**config.mk**
```make
export PLATFORM = asap7
export DESIGN_NAME = serial_adder_flat
export DESIGN_NICKNAME = d
export VERILOG_FILES = /design/src/rtl/serial_adder_pkg.sv /design/src/rtl/serial_adder_if.sv /design/src/rtl/fa_bit.sv /design/src/rtl/serial_adder.sv /design/src/flat_wrapper.sv
export SDC_FILE = /design/constraint.sdc
export NUM_CORES = 1
export LEC_CHECK = 0
export ABC_AREA = 1
export BUFFER_PORTS_ARGS = -buffer_cell BUFx2_ASAP7_75t_R
export CORE_AREA = 0.5 0.5 9.7 9.9
export CORNER = BC
export DETAILED_ROUTE_END_ITERATION = 10
export DIE_AREA = 0 0 10.2 10.4
export GPL_TIMING_DRIVEN = 0
export SLEW_MARGIN = 40
export SYNTH_ARGS = -nofsm -noshare
export SYNTH_HDL_FRONTEND = slang
export SYNTH_SLANG_ARGS = --single-unit
```
**constraint.sdc**
```tcl
# times in ps, capacitances in fF
create_clock -name clk -period 220 [get_ports clk]
set_clock_uncertainty 15 [all_clocks]
set_input_delay 11 -clock clk [delete_from_list [all_inputs] [get_ports clk]]
set_output_delay 11 -clock clk [all_outputs]
set_load 2 [all_outputs]
```
**src/rtl/serial_adder_pkg.sv**
```systemverilog
`default_nettype none
// ============================================================================
// serial_adder_pkg : state encodings and width limits for the serial adder
// Revision: 1.0
// ============================================================================
package serial_adder_pkg;

    localparam logic [1:0] ST_IDLE  = 2'd0;
    localparam logic [1:0] ST_SHIFT = 2'd1;
    localparam logic [1:0] ST_DONE  = 2'd2;

    localparam int WIDTH_MIN = 2;
    localparam int WIDTH_MAX = 32;

    // Bit-counter width; clamped so a degenerate WIDTH still elaborates far
    // enough to reach the range check.
    function automatic int cnt_width(input int width);
        return (width < 2) ? 1 : $clog2(width);
    endfunction

endpackage : serial_adder_pkg
`default_nettype wire

```
**src/rtl/serial_adder_if.sv**
```systemverilog
`default_nettype none
// ============================================================================
// serial_adder_if : request/result bundle between a requester and serial_adder
// Revision: 1.0
// ============================================================================
interface serial_adder_if #(
    parameter int WIDTH = 8
) ();

    logic             start;
    logic [WIDTH-1:0] a;
    logic [WIDTH-1:0] b;
    logic             cin;
    logic             busy;
    logic             done;
    logic [WIDTH-1:0] sum;
    logic             cout;

    modport master (
        output start, a, b, cin,
        input  busy, done, sum, cout
    );

    modport slave (
        input  start, a, b, cin,
        output busy, done, sum, cout
    );

endinterface : serial_adder_if
`default_nettype wire

```
**src/rtl/fa_bit.sv**
```systemverilog
`default_nettype none
// ============================================================================
// fa_bit : combinational one-bit full adder, the serial adder's datapath cell
// Revision: 1.0
// ============================================================================
module fa_bit (
    input  wire logic a_i,
    input  wire logic b_i,
    input  wire logic cin_i,
    output logic      s_o,
    output logic      co_o
);

    assign s_o  = a_i ^ b_i ^ cin_i;
    assign co_o = (a_i & b_i) | (cin_i & (a_i ^ b_i));

endmodule : fa_bit
`default_nettype wire

```
**src/rtl/serial_adder.sv**
```systemverilog
`default_nettype none
// ============================================================================
// serial_adder : LSB-first bit-serial adder, one full-adder cell, WIDTH cycles
// Revision: 1.0
// ============================================================================
module serial_adder
    import serial_adder_pkg::*;
#(
    parameter int WIDTH = 8
) (
    input  wire logic      clk,
    input  wire logic      rst_n,
    serial_adder_if.slave  sa_if
);

    localparam int               CNT_W    = cnt_width(WIDTH);
    localparam logic [CNT_W-1:0] CNT_LAST = CNT_W'(WIDTH - 1);

    if (WIDTH < WIDTH_MIN || WIDTH > WIDTH_MAX) begin : g_width_check
        $fatal(1, "serial_adder: WIDTH out of range");
    end

    logic [1:0]       state_q,  state_d;
    logic [WIDTH-1:0] a_sr_q,   a_sr_d;
    logic [WIDTH-1:0] b_sr_q,   b_sr_d;
    logic             carry_q,  carry_d;
    logic [CNT_W-1:0] cnt_q,    cnt_d;
    logic [WIDTH-1:0] part_q,   part_d;
    logic [WIDTH-1:0] sum_q,    sum_d;
    logic             cout_q,   cout_d;

    logic w_fa_s;
    logic w_fa_co;
    logic w_accept;
    logic w_shift;
    logic w_last;

    fa_bit u_fa (
        .a_i   (a_sr_q[0]),
        .b_i   (b_sr_q[0]),
        .cin_i (carry_q),
        .s_o   (w_fa_s),
        .co_o  (w_fa_co)
    );

    assign w_accept = ((state_q == ST_IDLE) || (state_q == ST_DONE)) && sa_if.start;
    assign w_shift  = (state_q == ST_SHIFT);
    assign w_last   = w_shift && (cnt_q == CNT_LAST);

    always_comb begin
        state_d = state_q;
        a_sr_d  = a_sr_q;
        b_sr_d  = b_sr_q;
        carry_d = carry_q;
        cnt_d   = cnt_q;
        part_d  = part_q;
        sum_d   = sum_q;
        cout_d  = cout_q;

        case (state_q)
            ST_IDLE:  if (sa_if.start) state_d = ST_SHIFT;
            ST_SHIFT: if (w_last)      state_d = ST_DONE;
            ST_DONE:  state_d = sa_if.start ? ST_SHIFT : ST_IDLE;
            default:  state_d = ST_IDLE;
        endcase

        if (w_accept) begin
            a_sr_d  = sa_if.a;
            b_sr_d  = sa_if.b;
            carry_d = sa_if.cin;
            cnt_d   = '0;
            part_d  = '0;
        end else if (w_shift) begin
            // Sum bits enter at the MSB so the LSB lands in bit 0 after WIDTH shifts.
            a_sr_d  = a_sr_q >> 1;
            b_sr_d  = b_sr_q >> 1;
            carry_d = w_fa_co;
            cnt_d   = cnt_q + CNT_W'(1);
            part_d  = {w_fa_s, part_q[WIDTH-1:1]};
        end

        if (w_last) begin
            sum_d  = {w_fa_s, part_q[WIDTH-1:1]};
            cout_d = w_fa_co;
        end
    end

    always_ff @(posedge clk or negedge rst_n) begin
        if (!rst_n) begin
            state_q <= ST_IDLE;
            a_sr_q  <= '0;
            b_sr_q  <= '0;
            carry_q <= 1'b0;
            cnt_q   <= '0;
            part_q  <= '0;
            sum_q   <= '0;
            cout_q  <= 1'b0;
        end else begin
            state_q <= state_d;
            a_sr_q  <= a_sr_d;
            b_sr_q  <= b_sr_d;
            carry_q <= carry_d;
            cnt_q   <= cnt_d;
            part_q  <= part_d;
            sum_q   <= sum_d;
            cout_q  <= cout_d;
        end
    end

    assign sa_if.busy = (state_q == ST_SHIFT);
    assign sa_if.done = (state_q == ST_DONE);
    assign sa_if.sum  = sum_q;
    assign sa_if.cout = cout_q;

endmodule : serial_adder
`default_nettype wire

```
**src/flat_wrapper.sv**
```systemverilog
// flat-port wrapper written by rule: the top's interface ports become plain ports
module serial_adder_flat import serial_adder_pkg::*;
#(
    parameter int WIDTH = 8
)
  (clk, rst_n, sa_if_start, sa_if_a, sa_if_b, sa_if_cin, sa_if_busy, sa_if_done, sa_if_sum, sa_if_cout);
  serial_adder_if #(.WIDTH(WIDTH)) sa_if_i ();
  input  wire logic clk;
  input  wire logic rst_n;
  input wire logic [$bits(sa_if_i.start)-1:0] sa_if_start;
  input wire logic [$bits(sa_if_i.a)-1:0] sa_if_a;
  input wire logic [$bits(sa_if_i.b)-1:0] sa_if_b;
  input wire logic [$bits(sa_if_i.cin)-1:0] sa_if_cin;
  output wire logic [$bits(sa_if_i.busy)-1:0] sa_if_busy;
  output wire logic [$bits(sa_if_i.done)-1:0] sa_if_done;
  output wire logic [$bits(sa_if_i.sum)-1:0] sa_if_sum;
  output wire logic [$bits(sa_if_i.cout)-1:0] sa_if_cout;
  assign sa_if_i.start = sa_if_start;
  assign sa_if_i.a = sa_if_a;
  assign sa_if_i.b = sa_if_b;
  assign sa_if_i.cin = sa_if_cin;
  assign sa_if_busy = sa_if_i.busy;
  assign sa_if_done = sa_if_i.done;
  assign sa_if_sum = sa_if_i.sum;
  assign sa_if_cout = sa_if_i.cout;
  serial_adder #(.WIDTH(WIDTH)) u_core (.clk(clk), .rst_n(rst_n), .sa_if(sa_if_i));
endmodule
```
# Yosys cells after proc, flatten, opt, wreduce, memory -nomap -nowiden
# Index checks and enable logic that the tools add are counted.
# word_totals
register_bits	39
latchBits	0
ram_bits	0
rom_bits	0
input_bits	20
output_inout_bits	11
elab_cells	39
mem_count	0
# classes
n_addsub	1
mul	0
div_mod_pow	0
n_lt_le_gt_ge	0
eq_ne	5
shifts	0
muxes	14
bitwise	5
n_reduce_logical	6
# op_table
op	count
two-way mux 8 bit	6
two-way mux 3 bit	2
case mux 2 bit (3 select lines)	1
two-way mux 2 bit	2
!= test 2 bit, second input constant	2
adder 3 x 1 -> 3 bit, second input constant	1
== test 3 bit, second input constant	1
two-way mux 1 bit	3
AND 1 bit	2
== test 2 x 1 -> 1 bit, second input constant	1
== test 2 bit, second input constant	1
logical AND 1 bit	2
logical NOT 2 bit	1
AND reduction 2 bit	1
nonzero test 2 bit	1
bitwise XOR 1 bit	2
logical OR 1 bit	1
bitwise OR 1 bit	1

# Logic depth before layout (Yosys ltp)
# Gate-level depths: netlist of run 1.
# logic_depth
ltp_word	5
ltp_mapped	6
mapped_depth_nobuf	5

# By module
# A second synthesis of run 1 with hierarchy kept.
# hier_totals
cells_unflattened	206
hier_area_um2	33.024
# modules_own_cells
mod	n_inst	cells_per_inst	area_each_um2	seq_area_each_um2
serial_adder	1	203	32.674	14.405
fa_bit	1	3	0.350	0.000

# Worst setup path before layout of run 1
# No wires, ideal clock.
# synth_timing
kind	flip-flop to flip-flop
start	register u_core.state_q[0]
end	register u_core.b_sr_q[1]
setup_ps	15.0
arrival_time_ps	132.9
required_ps	190.0
slack_ps	57.1
stages_incl_launch_ff	6
n_path_buf	2
synth_period_minus_slack_ps	162.9
path_cell_list	DFFASRHQNx1 > NAND2x2 > BUFx6f > BUFx12f > NOR2x2 > OAI21x1
# synth_between
elab_chain_cells	4
elab_cells_between_ends	7
classes_between	eq/ne: 2; mux: 1; reduce/logical: 4
# synth_lines
item	line	text
start: declaration	serial_adder.sv:23	logic [1:0] state_q, state_d;
start signal: assignment	serial_adder.sv:99	state_q <= state_d;
== test 2 bit / logical NOT 2 bit (equally long branches)	serial_adder.sv:46	assign w_accept = ((state_q == ST_IDLE) || (state_q == ST_DONE)) && sa_if.start;
logical OR 1 bit	serial_adder.sv:46	
logical AND 1 bit	serial_adder.sv:46	
two-way mux 8 bit / nonzero test 2 bit (equally long branches)	n/a	
end signal: assignment	serial_adder.sv:101	b_sr_q <= b_sr_d;
end: declaration	serial_adder.sv:25	logic [WIDTH-1:0] b_sr_q, b_sr_d;
# Several ways; a longest one is shown, not always the timed one.
# A chain may end at the register's enable or synchronous reset.

# Final worst setup path of run 1
# layout_timing
start	register u_core.state_q[0]
end	output sa_if_busy
# layout_between
elab_chain_cells	1
# layout_lines
item	line	text
== test 2 x 1 -> 1 bit	serial_adder.sv:110	assign sa_if.busy = (state_q == ST_SHIFT);
end: declaration	flat_wrapper.sv:14	output wire logic [$bits(sa_if_i.busy)-1:0] sa_if_busy;
# Every way passes these cells.

==> results of run 1 <==
==> area by class of cell <==
type                            count  area [µm²]  share of cell area [%]
Timing Repair Buffer               91        6.63                    15.1
Tap cell                           68        1.98                    4.51
Inverter                           41        1.87                    4.24
Buffer                             12        1.88                    4.28
Multi-Input combinational cell    113        14.7                    33.4
Clock inverter                      1      0.0875                   0.199
Sequential cell                    38        14.4                    32.7
Clock buffer                        7       0.773                    1.76
Tie cell                           38        1.66                    3.78
==> critical path, stage by stage, from the launching register on <==
cell	delay [ps]
DFFASRHQNx1	62
NOR2x2	37
BUFx12f	25
BUFx2	17
==> synthesized netlist by cell type <==
library cell,instances,area (µm²)
AOI21x1,13,1.52
AOI22x1,3,0.437
BUFx12f,3,0.787
BUFx2,1,0.0729
BUFx3,1,0.0875
BUFx4f,3,0.350
BUFx6f,4,0.583
DFFASRHQNx1,38,14.4
FAx1,1,0.204
INVx1,38,1.66
INVx2,1,0.0583
INVx3,2,0.146
NAND2x1,14,1.22
NAND2x2,8,1.17
NAND3x1,22,3.53
NOR2x1,8,0.700
NOR2x2,10,1.46
NOR3x2,1,0.292
OA21x2,1,0.102
OAI21x1,21,2.45
OAI22x1,10,1.46
TIEHIx1,1,0.0437
XNOR2x2,1,0.160
==> cell families (layout without fill, tap and decap cells) <==
| group | count (synthesis) | count (layout) | share of synthesized area, % |
|---|---|---|---|
| AOI/OAI and AO/OA | 48 | 48 | 18.1 |
| other | 1 | 38 | 0.133 |
| adders and majority gates | 1 | 1 | 0.621 |
| and+or+nand+nor | 63 | 63 | 25.4 |
| xor gates and xnor gates | 1 | 1 | 0.488 |
| DFF | 38 | 38 | 43.8 |
| buffers and inverters | 53 | 152 | 11.4 |
==> where the power goes <==
group          switching (mW)  internal (mW)  total (mW)
Sequential             0.0680          0.427       0.495
Combinational           0.582          0.396       0.978
Clock                  0.0897         0.0849       0.175
==> how the worst max path moves through the flow <==
stage / from / to / slack [ps] / cells after the start
floorplan: u_core.state_q[0] / u_core.b_sr_q[1] / 57 / 5
CTS: u_core.state_q[0] / sa_if_busy / 10 / 3
global route: u_core.state_q[0] / sa_if_busy / 4 / 3
global placement: u_core.state_q[0] / u_core.a_sr_q[6] / 48 / 5
detailed placement: u_core.state_q[0] / u_core.a_sr_q[1] / 47 / 4
finish: u_core.state_q[0] / sa_if_busy / 12 / 3
==> registers in the layout, indices dropped and copies added (netlist names) <==
name and count:
u_core.state_q 2, u_core.cnt_q 3, u_core.carry_q 1, u_core.a_sr_q 8, u_core.sa_if.sum 8, u_core.part_q 7
u_core.b_sr_q 8, u_core.sa_if.cout 1
==> metal layers <==
metal,GRT usage [%],vias to the layer above,part of all wire [%]
M6,0,0,0
M2,15.8,1190,38
M7,0,-,0
M1,-,873,-
M4,1.69,24,5.0
M3,14.2,73,54
M5,2.04,0,2.8
==> what timing repair did <==
| item | 4_1_cts | 5_1_grt |
|---|---|---|
| hold buffers | 60 | 1 |
| hold endpoints to repair | 55 | 1 |
| setup buffers | 0 | 0 |
==> impl_results.md, run 1 <==
- Most frequent cells in the layout: 97 x BUFx2, 38 x INVx1, 38 x DFFASRHQNx1, 38 x TIEHIx1, 22 x NAND3x1
- Worst-Skew Late Latency: 40 ps
- IO Count: 31
- Fill cell count: 453
- Design area: 44.0 µm²
- Critical Path Start Type: flip-flop
- CTS tree: done
- Vias: 2,160
- M3 routed WL: 289 µm
- Dpl ws: 47.4 ps
- Gr usage total: 6.90%
- PwrDens: 37,400 nW/µm²
- Final min period: 208 ps
- CP arrival: 182 ps
- Total Power: 1.65 mW
- Placed inst area: 38.7 µm²
- Vias per cell: 5.28
- Synth warn: 1
- CTS root buf: BUFx2
- #FFs+latches synth: 38
- Final Hold Violating Endpoints: 1
- Max H-tree Level: 2
- Post-layout util: 52.5%
- Commonest non-fill, non-tap cell in the layout: BUFx2
- Crit path kind: reg -> out
- Final setup violating endpoints: 0
- Grt ovf: 0
- Status: finished with violations
- Synth cell types: 23
- Worst-Margin Slew: 127 ps
- Post-route setup slack: 12.3 ps
- First-pass GRT wire length: 925 µm
- Placed cells: 340
- Setup tns final: 0 ps
- CTS sink cnt: 38
- Die Y: 10.4 µm
- Final #Nets: 361
- Mapped Area: 32.9 µm²
- Worst hold path class: in -> async
- Routed WL per cell: 1.32 µm
- Average size of a mapped cell: 0.160 µm²
- Pin count of the biggest net entering global routing: 39
- Critical Path RT: 194 ps
- Hpwl dp: 354 µm
- Fmax: 4.82 GHz
- Share of cells above drive strength 1: 39.6%
- PortBufs: 30
- Reg2Reg Depth: 6
- Die area: 106 µm²
- Critical path peak fanout: 10
- Worst R2R End: u_core.a_sr_q[1]
- R2R setup slack: 23 ps
- Ant diodes: 0
- RSZ-0062 raised after global routing: false
- Failing checks: hold timing
- First drt pass iteration count: 3
- Number of cell rows: 34
- Reg2reg start: u_core.state_q[0]
- Slew HR: 60.3%
- Hold_ws: -0.453 ps
- Total length of routed M4 wires: 27 µm
- Non-Filler Instances: 409
- Layout area overhead: 33.7%
- Post-CTS Resized: 0
- Wire length on M2: 206 µm
- Sequential share of the synthesized area: 43.8%
- CORE AREA: 83.8 µm²
- Fin. max-slew vios: 0
- CTS Buf Count: 5
- Residual DRC: 0
- Worst-path clk slew: 27 ps
- Clock buffer depth: 2
- Post-Route WL: 539 µm
- Vias in the first global route: 2,093
- Cell count after synthesis: 205
- CP endpoint kind: output port
- Initial Util: 39.3%
- ANT nets after route: 0
- Max cap viols: 0
- VDD IR max: 7720 µV
- P_leak: 20.8 nW
- Detailed Route Iter0 Violations: 32
- Crit share post-route: 94.4%
- Die width: 10.2 µm
- RePlAce Congestion: 0.499
No activity file was read; power rests on OpenSTA's default activity.
==> inputs of run 2 (changes only) <==
--- a/config.mk
+++ b/config.mk
@@ -12,6 +12,7 @@
 export DETAILED_ROUTE_END_ITERATION = 10
 export DIE_AREA = 0 0 10.2 10.4
 export GPL_TIMING_DRIVEN = 0
+export HOLD_SLACK_MARGIN = 10.0
 export SLEW_MARGIN = 40
 export SYNTH_ARGS = -nofsm -noshare
 export SYNTH_HDL_FRONTEND = slang
==> run 2 against run 1 <==
  * The flow now finishes without violations
  * Worst setup slack lost 0.085 ps
  * Clock power barely moved
  * Cell area increased by 2.0%
  * Hold slack gained 11 ps
  * Cell count increased by 2.9%
  * Global-route usage increased by 0.14 points
  * Sequential cell count did not move
  * Register-to-register slack got worse by 4 ps
  * Critical path depth unchanged
  * Combinational power is 6% higher
  * Via count is 2.7% higher
==> impl_results.md, run 2 (same netlist as run 1, synthesis figures left out) <==
- Fmax: 4.81 GHz (about the same)
- Vias: 2,219 (+2.7%)
- Clock buffer depth: 2 (unchanged)
- Net load switching power: 0.755 mW (+2.0%)
- Worst R2R End: u_core.b_sr_q[4]
- Commonest non-fill, non-tap cell in the layout: BUFx2
- P_leak: 21.3 nW (+2.5%)
- CTS sink cnt: 38 (unchanged)
- Int Power: 0.950 mW (+4.7%)
- CORE AREA: 83.8 µm² (unchanged)
- Switch share: 44.3% (-0.63 points)
- Crit share post-route: 94.4% (about the same)
- First drt pass iteration count: 3 (unchanged)
- RSZ-0062 raised after global routing: false
- Final #Nets: 373 (+3.3%)
- First-pass GRT wire length: 946 µm (+2.3%)
- RePlAce Congestion: 0.499 (unchanged)
- Reg2Reg Depth: 7 (+1)
- Die area: 106 µm² (unchanged)
- Reg power frac: 29.0% (-1.0 points)
- CTS root buf: BUFx2
- ANT nets after route: 0 (unchanged)
- Worst-Margin Slew: 127 ps (-0.00510 ps)
- Pin count of the biggest net entering global routing: 39 (unchanged)
- Ant diodes: 0 (unchanged)
- IO Count: 31 (unchanged)
- Total setup buffers inserted after CTS: 0 (unchanged)
- Most frequent cells in the layout: 109 x BUFx2, 38 x INVx1, 38 x DFFASRHQNx1, 38 x TIEHIx1, 22 x NAND3x1
- Slew HR: 60.3% (about the same)
- Vias in the first global route: 2,144 (+2.4%)
- Detailed Route Iter0 Violations: 28 (-13%)
- CTS tree: done
- Hpwl dp: 354 µm (unchanged)
- Max H-tree Level: 2 (unchanged)
- Critical Path RT: 194 ps (about the same)
- PwrDens: 38,000 nW/µm² (+1.5%)
- VDD IR max: 7800 µV (+1.0%)
- Placed inst area: 38.7 µm² (unchanged)
- CP endpoint kind: output port
- Number of cell rows: 34 (unchanged)
- Gr usage total: 7.04% (+0.14 points)
- Post-Route WL: 547 µm (+1.5%)
- R2R setup slack: 19 ps (-4 ps)
- Critical path peak fanout: 10 (unchanged)
- Die Y: 10.4 µm (unchanged)
- Critical Path Start Type: flip-flop
- Register area: 14.4 µm² (unchanged)
- Setup tns final: 0 ps (unchanged)
- Worst-path clk slew: 27 ps (about the same)
- Routed WL per cell: 1.30 µm (-1.4%)
- CP arrival: 182 ps (about the same)
- Max cap viols: 0 (unchanged)
- Share of cells above drive strength 1: 41.6% (+2.1 points)
- Final min period: 208 ps (+0.0853 ps)
- Worst-Skew Late Latency: 40 ps (about the same)
- Final setup violating endpoints: 0 (unchanged)
- Status: finished, final reports clean
- Clock network fraction of total power: 10.2% (-0.4 points)
- Fill cell count: 465 (+2.6%)
- Die width: 10.2 µm (unchanged)
- Multi-input gate area: 14.7 µm² (unchanged)
- Initial Util: 39.3% (unchanged)
- Reg2reg start: u_core.state_q[0]
- Crit path kind: reg -> out
- Gate power share: 60.7% (+1.3 points)
- CTS Buf Count: 5 (unchanged)
- Fin. max-slew vios: 0 (unchanged)
- Layout area overhead: 36.4%
- Design area: 44.9 µm² (+2.0%)
- Worst hold path class: in -> async
- PortBufs: 30 (unchanged)
- Grt ovf: 0 (unchanged)
- Vias per cell: 5.27 (-0.20%)
- Residual DRC: 0 (unchanged)
- Final Hold Violating Endpoints: 0 (-1)
-- run 2: cell types whose count changed in the layout (fill, tap and decap cells not counted), sizes merged --
cell  before  now
BUF      110  122
-- run 2: how the worst max path moves through the flow --
stage                                  from               end  slack (ps)
final                     u_core.state_q[0]        sa_if_busy          12
after global routing      u_core.state_q[0]        sa_if_busy           4
after CTS                 u_core.state_q[0]        sa_if_busy          10
after detailed placement  u_core.state_q[0]  u_core.a_sr_q[1]          47
after global placement    u_core.state_q[0]  u_core.a_sr_q[6]          48
after floorplan           u_core.state_q[0]  u_core.b_sr_q[1]          57
-- run 2: routing by layer --
layer	track usage [%]	routed length (µm)	vias to the layer above
M5	2.00	15	0
M7	0	0	-
M4	1.69	25	24
M3	14.7	294	68
M1	-	-	897
M6	0	0	0
M2	16.0	212	1230
-- run 2: what timing repair did --
action / 4_1_cts / 5_1_grt
resized for setup: 0 / 0
endpoints found under the hold margin: 58 / 1
hold buffers: 72 / 1
-- run 2: final cells by class --
cell class | count | area share [%]
Sequential cell | 38 | 32.1
Multi-Input combinational cell | 113 | 32.8
Tie cell | 38 | 3.70
Inverter | 41 | 4.16
Clock buffer | 7 | 1.72
Buffer | 12 | 4.19
Timing Repair Buffer | 103 | 16.7
Tap cell | 68 | 4.42
Clock inverter | 1 | 0.195
-- run 2: worst max-delay path, stage by stage, from the launching register on --
cell and delay (ps):
DFFASRHQNx1 62, NOR2x2 37, BUFx12f 25, BUFx2 17
-- run 2: through the flow --
step | total power, mW | util [%] | worst slack, ps | instances | hold slack, ps
floorplan | 1.29 | - | 57.1 | 242 | -20.9
global placement | 1.40 | 46.2 | 47.5 | 340 | 8.92
detailed placement | 1.41 | 46.2 | 47.4 | 340 | 9.30
CTS | 1.71 | 53.5 | 9.70 | 420 | 10.1
global route | 1.77 | 53.6 | 3.76 | 421 | 10.5
finish | 1.70 | 53.6 | 12.2 | 421 | 10.4
-- run 2: power by group through the flow --
| stage | clock [mW] | combinational [mW] | sequential, mW |
|---|---|---|---|
| finish | 0.175 | 1.04 | 0.495 |
| global route | 0.186 | 1.09 | 0.502 |
| CTS | 0.179 | 1.04 | 0.496 |
| detailed placement | 0 | 0.906 | 0.505 |
| global placement | 0 | 0.902 | 0.503 |
| floorplan | 0 | 0.796 | 0.497 |
==> inputs of run 3 (changes only) <==
--- a/config.mk
+++ b/config.mk
@@ -5,12 +5,11 @@
 export SDC_FILE = /design/constraint.sdc
 export NUM_CORES = 1
 export LEC_CHECK = 0
-export ABC_AREA = 1
 export BUFFER_PORTS_ARGS = -buffer_cell BUFx2_ASAP7_75t_R
-export CORE_AREA = 0.5 0.5 9.7 9.9
+export CORE_AREA = 0.5 0.5 9.1 9.3
 export CORNER = BC
 export DETAILED_ROUTE_END_ITERATION = 10
-export DIE_AREA = 0 0 10.2 10.4
+export DIE_AREA = 0 0 9.6 9.8
 export GPL_TIMING_DRIVEN = 0
 export HOLD_SLACK_MARGIN = 10.0
 export SLEW_MARGIN = 40
==> run 3 against run 2 <==
  * Utilization is 0.66 points higher
  * Highest routed layer unchanged
  * Combinational power is 12% lower
  * Critical path depth is 1 higher
  * Critical path type unchanged
==> impl_results.md, run 3 <==
- Status: finished, final reports clean
- Most frequent cells in the layout: 114 x BUFx2, 38 x INVx1, 38 x DFFASRHQNx1, 38 x TIEHIx1, 17 x AND3x1
- Setup tns final: 0 ps (unchanged)
- Crit path buffers/inverters: 3 (+1)
- PortBufs: 30 (unchanged)
- Vias in the first global route: 2,083 (-2.8%)
- Final min period: 209 ps (+1.28 ps)
- Die Y: 9.80 µm (-5.8%)
- Average size of a mapped cell: 0.155 µm² (-3.4%)
- Crit path depth: 4 (+1)
- Vias per cell: 5.73 (+8.6%)
- Biggest area consumer among synthesized cells: DFFASRHQNx1
- Worst hold path class: in -> async
- Post-Route WL: 561 µm (+2.6%)
- CP max stage delay: 60 ps (-2 ps)
- Synth cell count leaders: 38 x DFFASRHQNx1, 38 x INVx1, 17 x AND3x1
- Fin. max-slew vios: 0 (unchanged)
- Crit path kind: reg -> out
- Crit path top cell by count: BUFx3
- Hpwl dp: 345 µm (-2.4%)
- RePlAce Congestion: 0.524 (+5.1%)
- Synth top area share: 50.8% (+7.0 points)
- Max H-tree Level: 2 (unchanged)
- Max cap viols: 0 (unchanged)
- Worst-Skew Late Latency: 40 ps (about the same)
- IO Count: 31 (unchanged)
- Sequential share of the synthesized area: 50.8% (+7.0 points)
- Detailed Route Iter0 Violations: 63 (+130%)
- Total Power: 1.54 mW (-9.6%)
- P_leak: 17.6 nW (-17%)
- Critical Path Start Type: flip-flop
- Final Hold Violating Endpoints: 0 (unchanged)
- R2R setup slack: 21 ps (+2 ps)
- Register area: 14.4 µm² (unchanged)
- Critical path peak fanout: 10 (unchanged)
- Simple-Gate Fraction of Synth Area: 13.8% (-12 points)
- Synth area leaders: DFFASRHQNx1 51%, AO31x2 7.4%, INVx1 5.9%, AND3x1 5.2%, AO221x2 4.0%
- Synth cell types: 23 (unchanged)
- Clock buffer depth: 2 (unchanged)
- First-pass GRT wire length: 907 µm (-4.1%)
- Non-Filler Instances: 395 (-6.2%)
- Post-synth ARST share: 100% (unchanged)
- CORE AREA: 73.7 µm² (-12%)
- Post-layout util: 54.2% (+0.66 points)
- CP endpoint kind: output port
- CTS root buf: BUFx2
- VDD IR max: 6480 µV (-17%)
- RSZ-0062 raised after global routing: false
- Routed WL per cell: 1.42 µm (+9.3%)
- #FFs+latches synth: 38 (unchanged)
- Ant diodes: 0 (unchanged)
- CTS sink cnt: 38 (unchanged)
- Die width: 9.60 µm (-5.9%)
- Grt ovf: 0 (unchanged)
- Critical Path RT: 194 ps (about the same)
- Top Layer Used: M5
- Post-synthesis adder-cell area fraction: 0.720% (+0.099 points)
- CTS Buf Count: 5 (unchanged)
- CTS tree: done
- Hold_ws: 6.30 ps (-4.11 ps)
- CP delay by family, top: buffers and inverters
- ANT nets after route: 0 (unchanged)
- Worst-Margin Slew: 130 ps (+2.51 ps)
- Wire length on M2: 229 µm (+8.0%)
- Commonest non-fill, non-tap cell in the layout: BUFx2
- Worst-path cell chain: BUFx3 -> BUFx3 -> AND2x2 -> BUFx2
- Critical path's slowest cell: DFFASRHQNx1
- Cell count after synthesis: 183 (-11%)
- Compound-Gate Fraction of Synth Area: 23.5% (+5.4 points)
- CP arrival: 183 ps (about the same)
- Synth warn: 1 (unchanged)
- First drt pass iteration count: 4 (+1)
- Slew HR: 59.5% (-0.78 points)
- Placed cells: 314 (-7.6%)
- Multi-input gate area: 10.8 µm² (-27%)
- Post-CTS Resized: 0 (unchanged)
- Number of cell rows: 32 (-5.9%)
- Vias: 2,262 (+1.9%)
- Top FF cell, synth: DFFASRHQNx1
- Reg2Reg Depth: 6 (-1)
- Initial Util: 38.5% (-0.79 points)
- Final #Nets: 351 (-5.9%)
- Crit share post-route: 95.0% (+0.58 points)
- M3 routed WL: 285 µm (-3.1%)
- Worst-path clk slew: 28 ps (about the same)
- Post-synthesis xor/xnor area fraction: 0% (-0.49 points)
- Share of cells above drive strength 1: 48.6% (+7.0 points)
- Combinational family with the most area after synthesis: compound AO/OA/AOI/OAI gates
- PwrDens: 38,500 nW/µm² (+1.4%)
- Residual DRC: 0 (unchanged)
- Pin count of the biggest net entering global routing: 39 (unchanged)
- Gr usage total: 7.64% (+0.59 points)
- Final setup violating endpoints: 0 (unchanged)
- Mapped Area: 28.4 µm² (-14%)
- Fill cell count: 435 (-6.5%)
- Layout area overhead: 40.9%
- Total length of routed M4 wires: 32 µm (+28%)
- Die area: 94.1 µm² (-11%)
- Fmax: 4.78 GHz (-0.61%)
==> run 3: cell count changes after synthesis, sizes merged, moves of 13 or more <==
cell and delta:
NAND3 -22, NAND2 -21, OAI21 -21, AND3 +17
NOR2 -17, AOI21 -13
==> run 3: final timing paths <==
check | endpoint | from
max in group asynchronous | u_core.cnt_q[1] | rst_n
min reg2reg | u_core.part_q[1] | u_core.part_q[1]
max reg2reg | u_core.b_sr_q[1] | u_core.state_q[0]
min in group clk | u_core.b_sr_q[7] | sa_if_b[7]
min | u_core.part_q[4] | rst_n
max | sa_if_done | u_core.state_q[0]
==> run 3: layout make-up <==
class,instances,area share [%]
Inverter,40,4.45
Tie cell,38,4.16
Tap cell,64,4.67
Clock buffer,5,0.912
Multi-Input combinational cell,89,27.0
Sequential cell,38,36.0
Buffer,15,3.36
Clock inverter,3,0.620
Timing Repair Buffer,103,18.8
==> run 3: worst reg2reg max path, stage by stage (launching register included) <==
cell	delay (ps)
DFFASRHQNx1	60
BUFx3	27
BUFx3	22
AND3x1	21
BUFx2	14
AO31x2	16
BUFx2	13
==> run 3: kinds of logic (layout without fill, tap and decap cells) <==
group | Yosys count | after routing
buffers and inverters | 55 | 166
flip-flops | 38 | 38
AO/OA/AOI/OAI | 47 | 47
other | 1 | 38
adder cells (fa/ha/maj) | 1 | 1
AND/OR/NAND/NOR | 41 | 41
==> run 3: routing by layer <==
layer / track usage [%] / vias to the layer above
M1: - / 892
M2: 18.2 / 1257
M3: 15.2 / 95
M4: 1.79 / 18
M5: 2.10 / 0
M6: 0 / 0
M7: 0 / -
==> run 3: repair_timing <==
action,in CTS,in global routing
hold buffers,73,0
setup buffers,0,0
hold endpoints to repair,55,0
==> run 3: power breakdown <==
part | switching (mW) | total, mW | leakage, nW | internal [mW]
sequential | 0.0532 | 0.494 | 4.38 | 0.441
clock | 0.0965 | 0.136 | 0.397 | 0.0396
combinational | 0.415 | 0.910 | 12.8 | 0.495
total | 0.564 | 1.54 | 17.6 | 0.976
==> run 3: per-stage QoR <==
stage	setup WS [ps]	area, µm²
2_1_floorplan	54.0	30.0
3_3_place_gp	41.9	34.0
3_5_place_dp	42.0	34.0
4_1_cts	11.6	40.0
5_1_grt	5.03	40.0
6_report	11.0	40.0
